### src/rtl/legv8_pkg.sv
// rtl/legv8_pkg.sv - shared constants and writeback entry type for the LEGv8 register file
package legv8_pkg;

    localparam int N_DATA = 64;
    localparam int REG_AW = 5;

    localparam logic [REG_AW-1:0] XZR = 5'd31;

    typedef struct packed {
        logic [REG_AW-1:0] wa;
        logic [N_DATA-1:0] wd;
    } wb_entry_t;

endpackage

### src/rtl/wb_fifo.sv
// rtl/wb_fifo.sv - 2-write/1-read circular writeback FIFO with ordered dual push
module wb_fifo
    import legv8_pkg::*;
#(
    parameter int DEPTH = 4
) (
    input  logic                     clk,
    input  logic                     reset,
    input  logic                     push0_valid,
    input  wb_entry_t                push0_data,
    input  logic                     push1_valid,
    input  wb_entry_t                push1_data,
    input  logic                     pop,
    output wb_entry_t                head,
    output logic [$clog2(DEPTH):0]   count
);

    localparam int AW = $clog2(DEPTH);
    localparam int CW = AW + 1;

    logic [AW-1:0] wr_q, wr_d;
    logic [AW-1:0] rd_q, rd_d;
    logic [CW-1:0] count_q, count_d;
    logic [AW-1:0] push1_idx;
    wb_entry_t     mem_q [DEPTH];

    // push1 lands right behind push0 when both are written in the same cycle
    always_comb begin
        push1_idx = push0_valid ? wr_q + AW'(1) : wr_q;
        wr_d      = wr_q + AW'(push0_valid) + AW'(push1_valid);
        rd_d      = rd_q + AW'(pop);
        count_d   = count_q + CW'(push0_valid) + CW'(push1_valid) - CW'(pop);
    end

    // pointers and occupancy; pointers wrap naturally since DEPTH is a power of 2
    always_ff @(posedge clk or posedge reset) begin
        if (reset) begin
            wr_q    <= '0;
            rd_q    <= '0;
            count_q <= '0;
        end else begin
            wr_q    <= wr_d;
            rd_q    <= rd_d;
            count_q <= count_d;
        end
    end

    // storage is never read while empty, so it carries no reset
    always_ff @(posedge clk) begin
        if (push0_valid) mem_q[wr_q] <= push0_data;
        if (push1_valid) mem_q[push1_idx] <= push1_data;
    end

    assign head  = mem_q[rd_q];
    assign count = count_q;

endmodule

### src/rtl/regfile_writer.sv
// rtl/regfile_writer.sv - serialises ALU and load writebacks onto the regfile write port
module regfile_writer
    import legv8_pkg::*;
#(
    parameter int N     = N_DATA,
    parameter int DEPTH = 4
) (
    input  logic                    clk,
    input  logic                    reset,
    input  logic                    alu_valid,
    input  logic [REG_AW-1:0]       alu_wa,
    input  logic [N-1:0]            alu_wd,
    output logic                    alu_ready,
    input  logic                    mem_valid,
    input  logic [REG_AW-1:0]       mem_wa,
    input  logic [N-1:0]            mem_wd,
    output logic                    mem_ready,
    input  logic                    issue_valid,
    input  logic [REG_AW-1:0]       issue_wa,
    output logic [31:0]             pend,
    output logic                    we3,
    output logic [REG_AW-1:0]       wa3,
    output logic [N-1:0]            wd3,
    output logic [$clog2(DEPTH):0]  count
);

    localparam int CW = $clog2(DEPTH) + 1;
    localparam logic [CW-1:0] LVL_ONE_FREE = CW'(DEPTH - 1);
    localparam logic [CW-1:0] LVL_TWO_FREE = CW'(DEPTH - 2);

    logic [CW-1:0] fifo_count;
    wb_entry_t     fifo_head;
    wb_entry_t     mem_entry, alu_entry;
    logic          mem_push, alu_push, pop;
    wb_entry_t     last_q;
    logic [31:0]   pend_q, pend_d;

    // mem gets the last free slot; alu only takes it when mem is not competing
    assign mem_ready = (fifo_count <= LVL_ONE_FREE);
    assign alu_ready = (fifo_count <= LVL_TWO_FREE) ||
                       ((fifo_count == LVL_ONE_FREE) && !mem_valid);

    // XZR writes are acknowledged but never enter the FIFO
    assign mem_push  = mem_valid && mem_ready && (mem_wa != XZR);
    assign alu_push  = alu_valid && alu_ready && (alu_wa != XZR);
    assign mem_entry = '{wa: mem_wa, wd: mem_wd};
    assign alu_entry = '{wa: alu_wa, wd: alu_wd};
    assign pop       = (fifo_count != '0);

    wb_fifo #(.DEPTH(DEPTH)) u_fifo (
        .clk         (clk),
        .reset       (reset),
        .push0_valid (mem_push),
        .push0_data  (mem_entry),
        .push1_valid (alu_push),
        .push1_data  (alu_entry),
        .pop         (pop),
        .head        (fifo_head),
        .count       (fifo_count)
    );

    // remember the last committed entry so wa3/wd3 hold steady while empty
    always_ff @(posedge clk or posedge reset) begin
        if (reset) begin
            last_q <= '0;
        end else if (pop) begin
            last_q <= fifo_head;
        end
    end

    assign we3   = pop;
    assign wa3   = pop ? fifo_head.wa : last_q.wa;
    assign wd3   = pop ? fifo_head.wd : last_q.wd;
    assign count = fifo_count;

    // scoreboard: commit clears, issue sets afterwards so a newer in-flight write wins
    always_comb begin
        pend_d = pend_q;
        if (we3) pend_d[wa3] = 1'b0;
        if (issue_valid && (issue_wa != XZR)) pend_d[issue_wa] = 1'b1;
        pend_d[XZR] = 1'b0;
    end

    // scoreboard register
    always_ff @(posedge clk or posedge reset) begin
        if (reset) begin
            pend_q <= '0;
        end else begin
            pend_q <= pend_d;
        end
    end

    assign pend = pend_q;

endmodule

### config.mk
export PLATFORM = ihp-sg13g2
export DESIGN_NAME = regfile_writer
export DESIGN_NICKNAME = d
export VERILOG_FILES = /design/src/rtl/legv8_pkg.sv /design/src/rtl/wb_fifo.sv /design/src/rtl/regfile_writer.sv
export SDC_FILE = /design/constraint.sdc
export NUM_CORES = 1
export LEC_CHECK = 0
export BUFFER_PORTS_ARGS = -buffer_cell sg13g2_buf_4
export CAP_MARGIN = 20
export CORE_MARGIN = 22
export CORE_UTILIZATION = 30
export DETAILED_ROUTE_END_ITERATION = 8
export GPL_TIMING_DRIVEN = 0
export PLACE_DENSITY = 0.45
export SLEW_MARGIN = 25
export SYNTH_ARGS = -nofsm -noshare
export SYNTH_HDL_FRONTEND = slang
export SYNTH_SLANG_ARGS = --single-unit
export TNS_END_PERCENT = 30
### constraint.sdc
create_clock -name clk -period 6.1 [get_ports clk]
set_input_delay 0.305 -clock clk [delete_from_list [all_inputs] [get_ports clk]]
set_output_delay 0.305 -clock clk [all_outputs]
set_load 0.05 [all_outputs]
==> run summary, run 1 <==
Part of the cycle the worst path needs: 0.473
Count of max-cap constraint violations: 0
Fillers: 7002
Placed wire-length estimate: 78600 um
Data arrival time of the worst path: 2.58 ns
Cell types with the largest area share after synthesis: dfrbpq_1 (54%), mux4_1 (7.6%), a221oi_1 (5.9%)
Vias: 15400
Maximum number of pins on one net before global-route repair: 9
Worst slew margin relative to its limit: 0.761
FP Rows: 89
Total number of clock tree sinks: 383
PD cells: 297 mW/mm^2
Worst Max-Slew Pin Slew: 0.599 ns
Total negative setup slack: 0 ns
Wire length of the first global-routing pass: 143000 um
Routed WL per cell: 42.1 um
Area of the die: 0.147 mm^2
Worst VDD drop: 4380 uV
Total routing resource utilization after global routing: 0.0880
Final routed wirelength across all metal layers: 101000 um
Max-fanout violation count: 0
Weighted congestion at the end of routability-driven global placement: 0.550
Post_cts resized: 0
Part of the Yosys area used for sequential elements: 0.545
Number of antenna violations at the first check in global routing: 0
Horizontal die dimension: 383 um
1st-iter DRT viols: 730
Clock Latency Late Sink: 0.29 ns
Most common cell after layout, fill and taps aside: dfrbpq_1
I/O pin cnt: 255
Crit path launch type: register
Status: complete, no violations
Well-Tap Cells: 0
Worst path required time: 5.79 ns
Worst-case clock buffer depth: 3
Number of max-slew violations in the final report: 0
Max H-tree Level: 3
Commonest cells after routing, fill and taps aside: dfrbpq_1 (383), inv_1 (283), buf_4 (280), tiehi (276), o21ai_1 (203)
Post-synth design cell area: 0.0345 mm^2
Num CTS Buffers: 57
P_leak: 4.69 uW
Area delta synth->final: 26.6%
Input/output buffers: 245
Number of global-route vias before repair: 16500
Cell type with the highest aggregate area in the netlist: dfrbpq_1
Achievable frequency: 346 MHz
Class of the tightest hold or removal check: primary input to register
Clock transition at the registers of the reported paths: 0.03 ns
Total power after layout: 12900 uW
Synth top area share: 0.545
Ratio of cells with drive above 1 in the final layout: 0.175
Cell count after synthesis: 1682
Count of hold buffers inserted by post-cts repair: 0
Initial standard-cell utilization of the core: 0.303
Count of unresolved DRC violations after routing: 0
Overflow left after global routing: 0
Final Worst Setup Slack: 3.21 ns
Number of failing setup endpoints in the final timing report: 0
Worst reg-to-reg path cell count: 13
Maximum fanout along the worst path: 8
Number of unique standard cell types used by synthesis: 32
Worst Clk Skew: 0.00877 ns
Drt first pass iters: 4
CTS tree: done
Area of the core: 0.114 mm^2
Critical path type: register to primary output
Worst setup slack after placement: 3.44 ns
Post-route minimum period: 2.89 ns
Final nets: 2551
Post-DR vias/cell: 6.40
CTS Root Cell: buf_16
Setup Fix Bufs, Post-CTS: 0
Remaining number of nets flagged by the antenna check after routing: 0
Hold path depth: 3
Synth Register Bits: 383
Synth Warn #: 1
Die Y: 383 um
Per-instance average area after synthesis: 20.5 um^2
Final hold vios: 0
Unrepaired setup endpoints after global routing: no
Crit end category: primary output
logic make-up (layout without fill, tap and decap cells):
kind of cell | count (synthesis) | after routing | share of synthesized area
compound gates | 630 | 630 | 0.210
buf+inv | 451 | 896 | 0.111
flops | 383 | 383 | 0.545
mux | 136 | 136 | 0.112
simple gates | 74 | 74 | 0.0191
xor+xnor | 6 | 6 | 0.00253
other cells | 2 | 278 | 0.000421
worst max-delay path, stage by stage, from the launching register on:
cell and delay, ns:
dfrbpq_1 0.17, buf_2 0.18, buf_2 0.19, buf_1 0.37
buf_2 0.26, buf_1 0.43, mux4_1 0.34, mux2_1 0.19
buf_4 0.14
registers in the layout, summed over array words and instances (netlist names):
register	count
u_fifo.count	3
u_fifo.rd_q	2
last_q	69
u_fifo.mem_q	276
pend	31
u_fifo.wr_q	2
synth_stat cells:
cell type / n
a21oi_2: 1
tielo: 1
a21oi_1: 7
dfrbpq_1: 383
a221oi_1: 140
a22oi_1: 138
inv_1: 282
or2_1: 4
mux2_1: 67
nand3_1: 16
mux4_1: 69
nor2b_1: 8
nor3_1: 5
nand4_1: 1
nand2b_1: 7
buf_8: 39
nand3b_1: 3
buf_16: 3
buf_4: 35
a21o_2: 2
buf_2: 38
nor2_1: 6
buf_1: 54
a21o_1: 139
and4_1: 2
o21ai_1: 203
nand2_1: 16
xor2_1: 1
xnor2_1: 5
tiehi: 1
and2_1: 5
or2_2: 1
area by class of cell:
cell class | instances | area, um^2 | share of cell area
multi-input cells | 846 | 11800 | 0.271
clock buffers | 57 | 2590 | 0.0593
repair buffers | 387 | 4590 | 0.105
inverters | 282 | 1530 | 0.0352
flip-flops and latches | 383 | 18800 | 0.430
diodes | 1 | 5.44 | 0.000125
plain buffers | 169 | 2300 | 0.0527
clock inverters | 1 | 5.44 | 0.000125
tie cells | 277 | 2010 | 0.0461
where the power goes:
part / switching, uW / internal [uW] / total (uW)
combinational: 3020 / 2310 / 5330
sequential: 350 / 5120 / 5470
clock: 778 / 1360 / 2140
total: 4150 / 8790 / 12900
stage by stage:
stage | cell area [um^2] | cells | util | hold slack, ns
2_1_floorplan | 36400 | 1957 | - | 0.276
3_3_place_gp | 40000 | 2202 | 0.351 | 0.287
3_5_place_dp | 41000 | 2344 | 0.360 | 0.287
4_1_cts | 43600 | 2402 | 0.383 | 0.160
5_1_grt | 43600 | 2402 | 0.383 | 0.159
6_report | 43600 | 2403 | 0.383 | 0.223
path summary, 6_finish.rpt:
kind / from / endpoint / slack (ns)
setup / recovery: u_fifo.rd_q[0] / wd3[5] / 3.21
hold / removal: mem_wd[13] / u_fifo.mem_q[2][13] / 0.22
setup reg to reg: u_fifo.count[2] / u_fifo.mem_q[3][46] / 3.71
hold reg to reg: pend[2] / pend[2] / 0.29
max in group asynchronous: reset / last_q[19] / 4.61
min in group asynchronous: reset / last_q[55] / 0.67
routing by layer:
layer | part of all wire | routed length [um] | GRT usage
Metal3 | 0.48 | 48900 | 0.155
Metal2 | 0.49 | 49700 | 0.199
Metal4 | 0.025 | 2490 | 0.00192
Metal5 | 0.00089 | 90 | 0
Note: power is estimated with default switching activity, not from simulation.
==> run 2, diff against run 1 <==
clock period = 2.8 ns   (was 6.1 ns; I/O delays follow)
==> run 2 against run 1 <==
Register-to-register slack got worse by 3.3 ns; clock power is 120% higher; global-route usage about the same; combinational power increased by 120%; worst hold slack worse by 0.16 ns; critical endpoint is now u_fifo.mem_q[3][46].
==> run summary, run 2 (same netlist as run 1, synthesis figures left out) <==
Relative contribution of combinational cells to total power: 0.412 (about the same)
Total routing resource utilization after global routing: 0.0880 (about the same)
Routed Metal2 length: 49700 um (about the same)
Part of the cycle the worst path needs: 0.895
Input/output buffers: 245 (unchanged)
Remaining number of nets flagged by the antenna check after routing: 0 (unchanged)
Number of global-route vias before repair: 16500 (about the same)
Well-Tap Cells: 0 (unchanged)
Count of max-cap constraint violations: 0 (unchanged)
CTS Root Cell: buf_16 (unchanged)
PD cells: 645 mW/mm^2 (was 297 mW/mm^2)
Area of the die: 0.147 mm^2 (unchanged)
Combined flip-flop and latch cell area: 0.0188 mm^2 (unchanged)
Post-route cell area: 0.0438 mm^2 (was 0.0436 mm^2)
Worst R2R Setup Slack: 0.37 ns (was 3.71 ns)
Cells along the critical path: dlygate4sd3_1 > buf_4 > and4_1 > a21o_2 > buf_8 > xnor2_1 > and2_1 > buf_4 > buf_16 > buf_1 > buf_8 > buf_1 > a221oi_1 > a21o_1 (was buf_2 > buf_2 > buf_1 > buf_2 > buf_1 > mux4_1 > mux2_1 > buf_4)
Crit end category: register (was primary output)
Total negative setup slack: 0 ns (unchanged)
Number of max-slew violations in the final report: 0 (unchanged)
Switching fraction of total power: 0.321 (about the same)
Worst Clk Skew: 0.00779 ns (was 0.00877 ns)
Critical Path Max Stage Delay: 0.43 ns (about the same)
Vias: 15400 (about the same)
Most common cell after layout, fill and taps aside: dfrbpq_1 (unchanged)
FP Rows: 89 (unchanged)
Number of failing setup endpoints in the final timing report: 0 (unchanged)
Footprint of the multi-input gates: 0.0118 mm^2 (unchanged)
Metal4 WL: 2300 um (was 2490 um)
Total number of clock tree sinks: 383 (unchanged)
Post-DR vias/cell: 6.40 (about the same)
Achievable frequency: 399 MHz
Final nets: 2558 (was 2551)
Final routed wirelength across all metal layers: 101000 um (about the same)
Inst Count DP: 2344 (unchanged)
P_leak: 4.68 uW (was 4.69 uW)
Ratio of cells with drive above 1 in the final layout: 0.177 (was 0.175)
Fillers: 6996 (was 7002)
Worst-case clock buffer depth: 3 (unchanged)
Worst Path Buf+Inv: 8 (was 6)
Worst path required time: 2.97 ns (was 5.79 ns)
Maximum fanout along the worst path: 8 (unchanged)
Class of the tightest hold or removal check: primary input to register (unchanged)
Placed wire-length estimate: 78600 um (unchanged)
Number of flip-flops under the largest register name: 276 (unchanged)
Relative contribution of the clock network to total power: 0.165 (was 0.166)
Routed WL per cell: 42.0 um (was 42.1 um)
Post-route minimum period: 2.51 ns
Overflow left after global routing: 0 (unchanged)
Clock transition at the registers of the reported paths: 0.03 ns (about the same)
CTS tree: done (unchanged)
Worst Max-Slew Pin Slew: 0.611 ns (was 0.599 ns)
Reg with most FFs: u_fifo.mem_q (unchanged)
Horizontal die dimension: 383 um (unchanged)
Weighted congestion at the end of routability-driven global placement: 0.550 (unchanged)
Wire length of the first global-routing pass: 143000 um (about the same)
Maximum number of pins on one net before global-route repair: 9 (unchanged)
Max-fanout violation count: 0 (unchanged)
Internal power of the cells: 19200 uW (was 8790 uW)
Minimum hold slack: 0.0602 ns (was 0.223 ns)
Final cell count without fillers: 2410 (was 2403)
Commonest cells after routing, fill and taps aside: dfrbpq_1 (383), inv_1 (283), buf_4 (280), tiehi (276), o21ai_1 (203) (unchanged)
Net switching power figure: 9040 uW (was 4150 uW)
Highest-delay cell along the critical path: buf_1 (unchanged)
Area delta synth->final: 27.0% (was 26.6%)
Post-detailed-placement cell area: 0.0410 mm^2 (unchanged)
Worst VDD drop: 9550 uV (was 4380 uV)
Worst slew margin relative to its limit: 0.756 (was 0.761)
Count of unresolved DRC violations after routing: 0 (unchanged)
Critical path type: primary input to register (was register to primary output)
I/O pin cnt: 255 (unchanged)
Clock Latency Late Sink: 0.29 ns (about the same)
Die Y: 383 um (unchanged)
Sequential power share: 0.423 (about the same)
Drt first pass iters: 5 (was 4)
Unrepaired setup endpoints after global routing: no (unchanged)
Area of the core: 0.114 mm^2 (unchanged)
1st-iter DRT viols: 722 (was 730)
Final hold vios: 0 (unchanged)
Crit path launch type: primary input (was register)
Number of antenna violations at the first check in global routing: 0 (unchanged)
Detailed-routed wire length on Metal3: 49200 um (was 48900 um)
Status: complete, no violations (unchanged)
Max H-tree Level: 3 (unchanged)
Topmost layer with routed signal wires: Metal5 (unchanged)
Initial standard-cell utilization of the core: 0.303 (unchanged)
Num CTS Buffers: 57 (unchanged)
Dominant delay contributor by cell family on the critical path: buffers and inverters (unchanged)
Data arrival time of the worst path: 2.67 ns (was 2.58 ns)
## run 2: cell count changes in the layout (fill, tap and decap cells not counted)
cell and delta:
buf_2 +6, dlygate4sd3_1 +7, buf_1 -6
## run 2: path summary, 6_finish.rpt
check | from | endpoint | depth (start not counted)
worst min-delay path | mem_wd[53] | u_fifo.mem_q[0][53] | 3
worst max-delay path | mem_wa[1] | u_fifo.mem_q[3][46] | 14
min in group asynchronous | reset | last_q[55] | 3
worst max register to register | u_fifo.count[2] | u_fifo.mem_q[3][46] | 13
max in group asynchronous | reset | last_q[19] | 5
worst min register to register | u_fifo.mem_q[2][46] | u_fifo.mem_q[2][46] | 2
## run 2: timing repair
| action | in CTS | in global routing |
|---|---|---|
| setup buffers | 0 | 0 |
| hold buffers | 5 | 2 |
| endpoints found under the hold margin | 5 | 2 |
| setup endpoints to repair | 8 | 29 |
| gates resized for setup | 2 | 4 |
## run 2: power by group through the flow
stage	sequential (uW)	clock (uW)	combinational (uW)
2_1_floorplan	12100	0	7220
3_3_place_gp	12000	0	11300
3_5_place_dp	12000	0	11800
4_1_cts	11900	4710	11900
5_1_grt	12100	4920	12600
6_report	11900	4660	11600
## run 2: cell type report
type                       instances  share of cell area
antenna                            1            0.000124
clock buffer                      57              0.0591
sequential                       383               0.429
multi-input combinational        846               0.271
inverter                         282              0.0351
timing repair buffer             394               0.108
tie                              277              0.0459
buffer                           169              0.0526
clock inverter                     1            0.000124
## run 2: per-stage QoR
stage	worst slack, ns	utilization	power (uW)
2_1_floorplan	0.614	-	19300
3_3_place_gp	-0.877	0.351	23300
3_5_place_dp	0.305	0.360	23800
4_1_cts	0.0274	0.384	28500
5_1_grt	0.0789	0.384	29600
6_report	0.293	0.384	28200
## run 2: metal layers
| metal | GRT usage | vias to the layer above |
|---|---|---|
| Metal4 | 0.00192 | 8 |
| Metal3 | 0.155 | 304 |
| Metal2 | 0.199 | 7448 |
| Metal1 | - | 7673 |
| Metal5 | 0 | - |
## run 2: tightest hold or removal path, delay by kind of cell
kind | cells | cell delay, ns
compound gates | 2 | 0.11
buf+inv | 1 | 0.06
==> run 3, diff against run 2 <==
==> constraint.sdc (replaced) <==
create_clock -name clk -period 2.8 [get_ports clk]
set_input_delay 0.28 -clock clk [delete_from_list [all_inputs] [get_ports clk]]
set_output_delay 0.28 -clock clk [all_outputs]
set_load 0.05 [all_outputs]
==> run 3 against run 2 <==
Fmax is 2.7% lower; total power about the same; utilization fell by 0.094 points; cell area decreased by 0.24%; critical path depth fell by 6; final cell count down 0.29%; worst hold slack improved by 0.14 ns; critical path type is now register to primary output; critical endpoint is now wd3[25]; largest cell class unchanged; largest power group unchanged.
==> run summary, run 3 (same netlist as run 1, synthesis figures left out) <==
Status: complete, no violations (unchanged)
Worst Setup SP: u_fifo.rd_q[0] (was mem_wa[1])
HP Start: mem_wd[13] (was mem_wd[53])
Worst-case clock buffer depth: 3 (unchanged)
Cells along the critical path: buf_2 > buf_2 > buf_2 > buf_2 > buf_1 > mux4_1 > mux2_1 > buf_4 (was dlygate4sd3_1 > buf_4 > and4_1 > a21o_2 > buf_8 > xnor2_1 > and2_1 > buf_4 > buf_16 > buf_1 > buf_8 > buf_1 > a221oi_1 > a21o_1)
Area delta synth->final: 26.7% (was 27.0%)
Final routed wirelength across all metal layers: 101000 um (about the same)
Die Y: 383 um (unchanged)
Count of unresolved DRC violations after routing: 0 (unchanged)
Horizontal die dimension: 383 um (unchanged)
Highest-delay cell along the critical path: buf_1 (unchanged)
P_leak: 4.68 uW (about the same)
Final cell count without fillers: 2403 (was 2410)
Overflow left after global routing: 0 (unchanged)
Class of the tightest hold or removal check: primary input to register (unchanged)
Total number of clock tree sinks: 383 (unchanged)
Detailed-routed wire length on Metal3: 49100 um (was 49200 um)
Achievable frequency: 388 MHz (was 399 MHz)
Critical Path Max Stage Delay: 0.39 ns (was 0.43 ns)
Vias: 15400 (about the same)
CTS Root Cell: buf_16 (unchanged)
Routed WL per cell: 42.1 um (was 42.0 um)
Worst VDD drop: 9550 uV (about the same)
Count of hold buffers inserted by post-cts repair: 0 (was 5)
Wire length of the first global-routing pass: 143000 um (about the same)
Number of flip-flops under the largest register name: 276 (unchanged)
PD cells: 646 mW/mm^2 (was 645 mW/mm^2)
Max H-tree Level: 3 (unchanged)
Input/output buffers: 245 (unchanged)
Part of the cycle the worst path needs: 0.920 (was 0.895)
Max-fanout violation count: 0 (unchanged)
Area of the die: 0.147 mm^2 (unchanged)
Drt first pass iters: 5 (unchanged)
Worst Path Buf+Inv: 6 (was 8)
Routed Metal2 length: 49200 um (was 49700 um)
Layout Utilization: 0.383 (was 0.384)
Num CTS Buffers: 57 (unchanged)
Metal4 WL: 2800 um (was 2300 um)
Final nets: 2551 (was 2558)
I/O pin cnt: 255 (unchanged)
Total negative setup slack: 0 ns (unchanged)
Post-DR vias/cell: 6.42 (was 6.40)
Most common cell after layout, fill and taps aside: dfrbpq_1 (unchanged)
Clock transition at the registers of the reported paths: 0.03 ns (about the same)
Maximum number of pins on one net before global-route repair: 9 (unchanged)
Remaining number of nets flagged by the antenna check after routing: 0 (unchanged)
Maximum fanout along the worst path: 8 (unchanged)
Number of failing setup endpoints in the final timing report: 0 (unchanged)
FP Rows: 89 (unchanged)
Number of global-route vias before repair: 16500 (about the same)
Total routing resource utilization after global routing: 0.0880 (about the same)
CTS tree: done (unchanged)
Crit end category: primary output (was register)
Well-Tap Cells: 0 (unchanged)
Most common cell type on the critical path: buf_2
Clock Latency Late Sink: 0.29 ns (about the same)
Placed wire-length estimate: 78600 um (unchanged)
Post-route minimum period: 2.58 ns (was 2.51 ns)
Worst Clk Skew: 0.00870 ns (was 0.00779 ns)
Weighted congestion at the end of routability-driven global placement: 0.550 (unchanged)
Count of max-cap constraint violations: 0 (unchanged)
1st-iter DRT viols: 762 (was 722)
Number of antenna violations at the first check in global routing: 0 (unchanged)
Worst Max-Slew Pin Slew: 0.606 ns (was 0.611 ns)
Ratio of cells with drive above 1 in the final layout: 0.179 (was 0.177)
Initial standard-cell utilization of the core: 0.303 (unchanged)
Commonest cells after routing, fill and taps aside: dfrbpq_1 (383), inv_1 (283), buf_4 (280), tiehi (276), o21ai_1 (203) (unchanged)
Worst slew margin relative to its limit: 0.758 (was 0.756)
Reg with most FFs: u_fifo.mem_q (unchanged)
Data arrival time of the worst path: 2.30 ns (was 2.67 ns)
Final hold vios: 0 (unchanged)
Setup Fix Bufs, Post-CTS: 0 (unchanged)
Unrepaired setup endpoints after global routing: no (unchanged)
Area of the core: 0.114 mm^2 (unchanged)
Number of max-slew violations in the final report: 0 (unchanged)
Dominant delay contributor by cell family on the critical path: buffers and inverters (unchanged)
Inst Count DP: 2344 (unchanged)
Crit path launch type: register (was primary input)
Reg2Reg Launch Point: u_fifo.count[2] (unchanged)
Worst path required time: 2.52 ns (was 2.97 ns)
Critical path type: register to primary output (was primary input to register)
run 3: cell count changes in the layout (fill, tap and decap cells not counted), sizes merged:
cell,previous run,this run
dlygate4sd3,7,0
run 3: stage by stage:
step | cell area [um^2] | total power, uW | worst slack (ns) | hold slack (ns)
floorplan | 36400 | 19300 | 0.474 | 0.276
detailed placement | 41000 | 23800 | 0.165 | 0.287
global route | 43600 | 29600 | 0.00210 | 0.134
finish | 43600 | 28200 | 0.223 | 0.198
global placement | 40000 | 23300 | -1.02 | 0.287
CTS | 43600 | 28500 | 0.0155 | 0.135
run 3: what timing repair did:
action | 4_1_cts | 5_1_grt
resized for setup | 6 | 4
endpoints found under the setup margin | 49 | 45
cloned | 0 | 0
run 3: routing by layer:
metal	track usage	vias to the layer above	part of all wire
Metal1	-	7651	-
Metal2	0.199	7409	0.49
Metal3	0.155	369	0.49
Metal4	0.00192	6	0.028
Metal5	0	-	0.00062
run 3: path summary, 6_finish.rpt:
kind / endpoint / slack (ns) / cells after the start
max reg2reg: u_fifo.mem_q[3][51] / 0.38 / 13
max in group asynchronous: last_q[19] / 1.33 / 5
min in group asynchronous: last_q[55] / 0.64 / 3
min: u_fifo.mem_q[2][13] / 0.20 / 3
min reg2reg: pend[2] / 0.29 / 2
max: wd3[25] / 0.22 / 8
run 3: power by group:
part	internal [uW]	switching, uW	total, uW
sequential	11200	764	11900
clock	2960	1700	4670
combinational	5030	6590	11600
total	19100	9050	28200
run 3: cell type report:
class                   instances  area [um^2]
fillers                      7002        70200
flip-flops and latches        383        18800
multi-input cells             846        11800
repair buffers                387         4600
clock buffers                  57         2590
plain buffers                 169         2300
tie cells                     277         2010
inverters                     282         1530
clock inverters                 1         5.44
diodes                          1         5.44
run 3: worst register-to-register path: cells and delay by family, from the launching register on:
family                 cells  stage delay, ns
XOR/XNOR                   1            0.11
AND/OR/NAND/NOR            2            0.24
AO/OA/AOI/OAI              3            0.49
flip-flops                 1            0.18
buffers and inverters      7            1.29
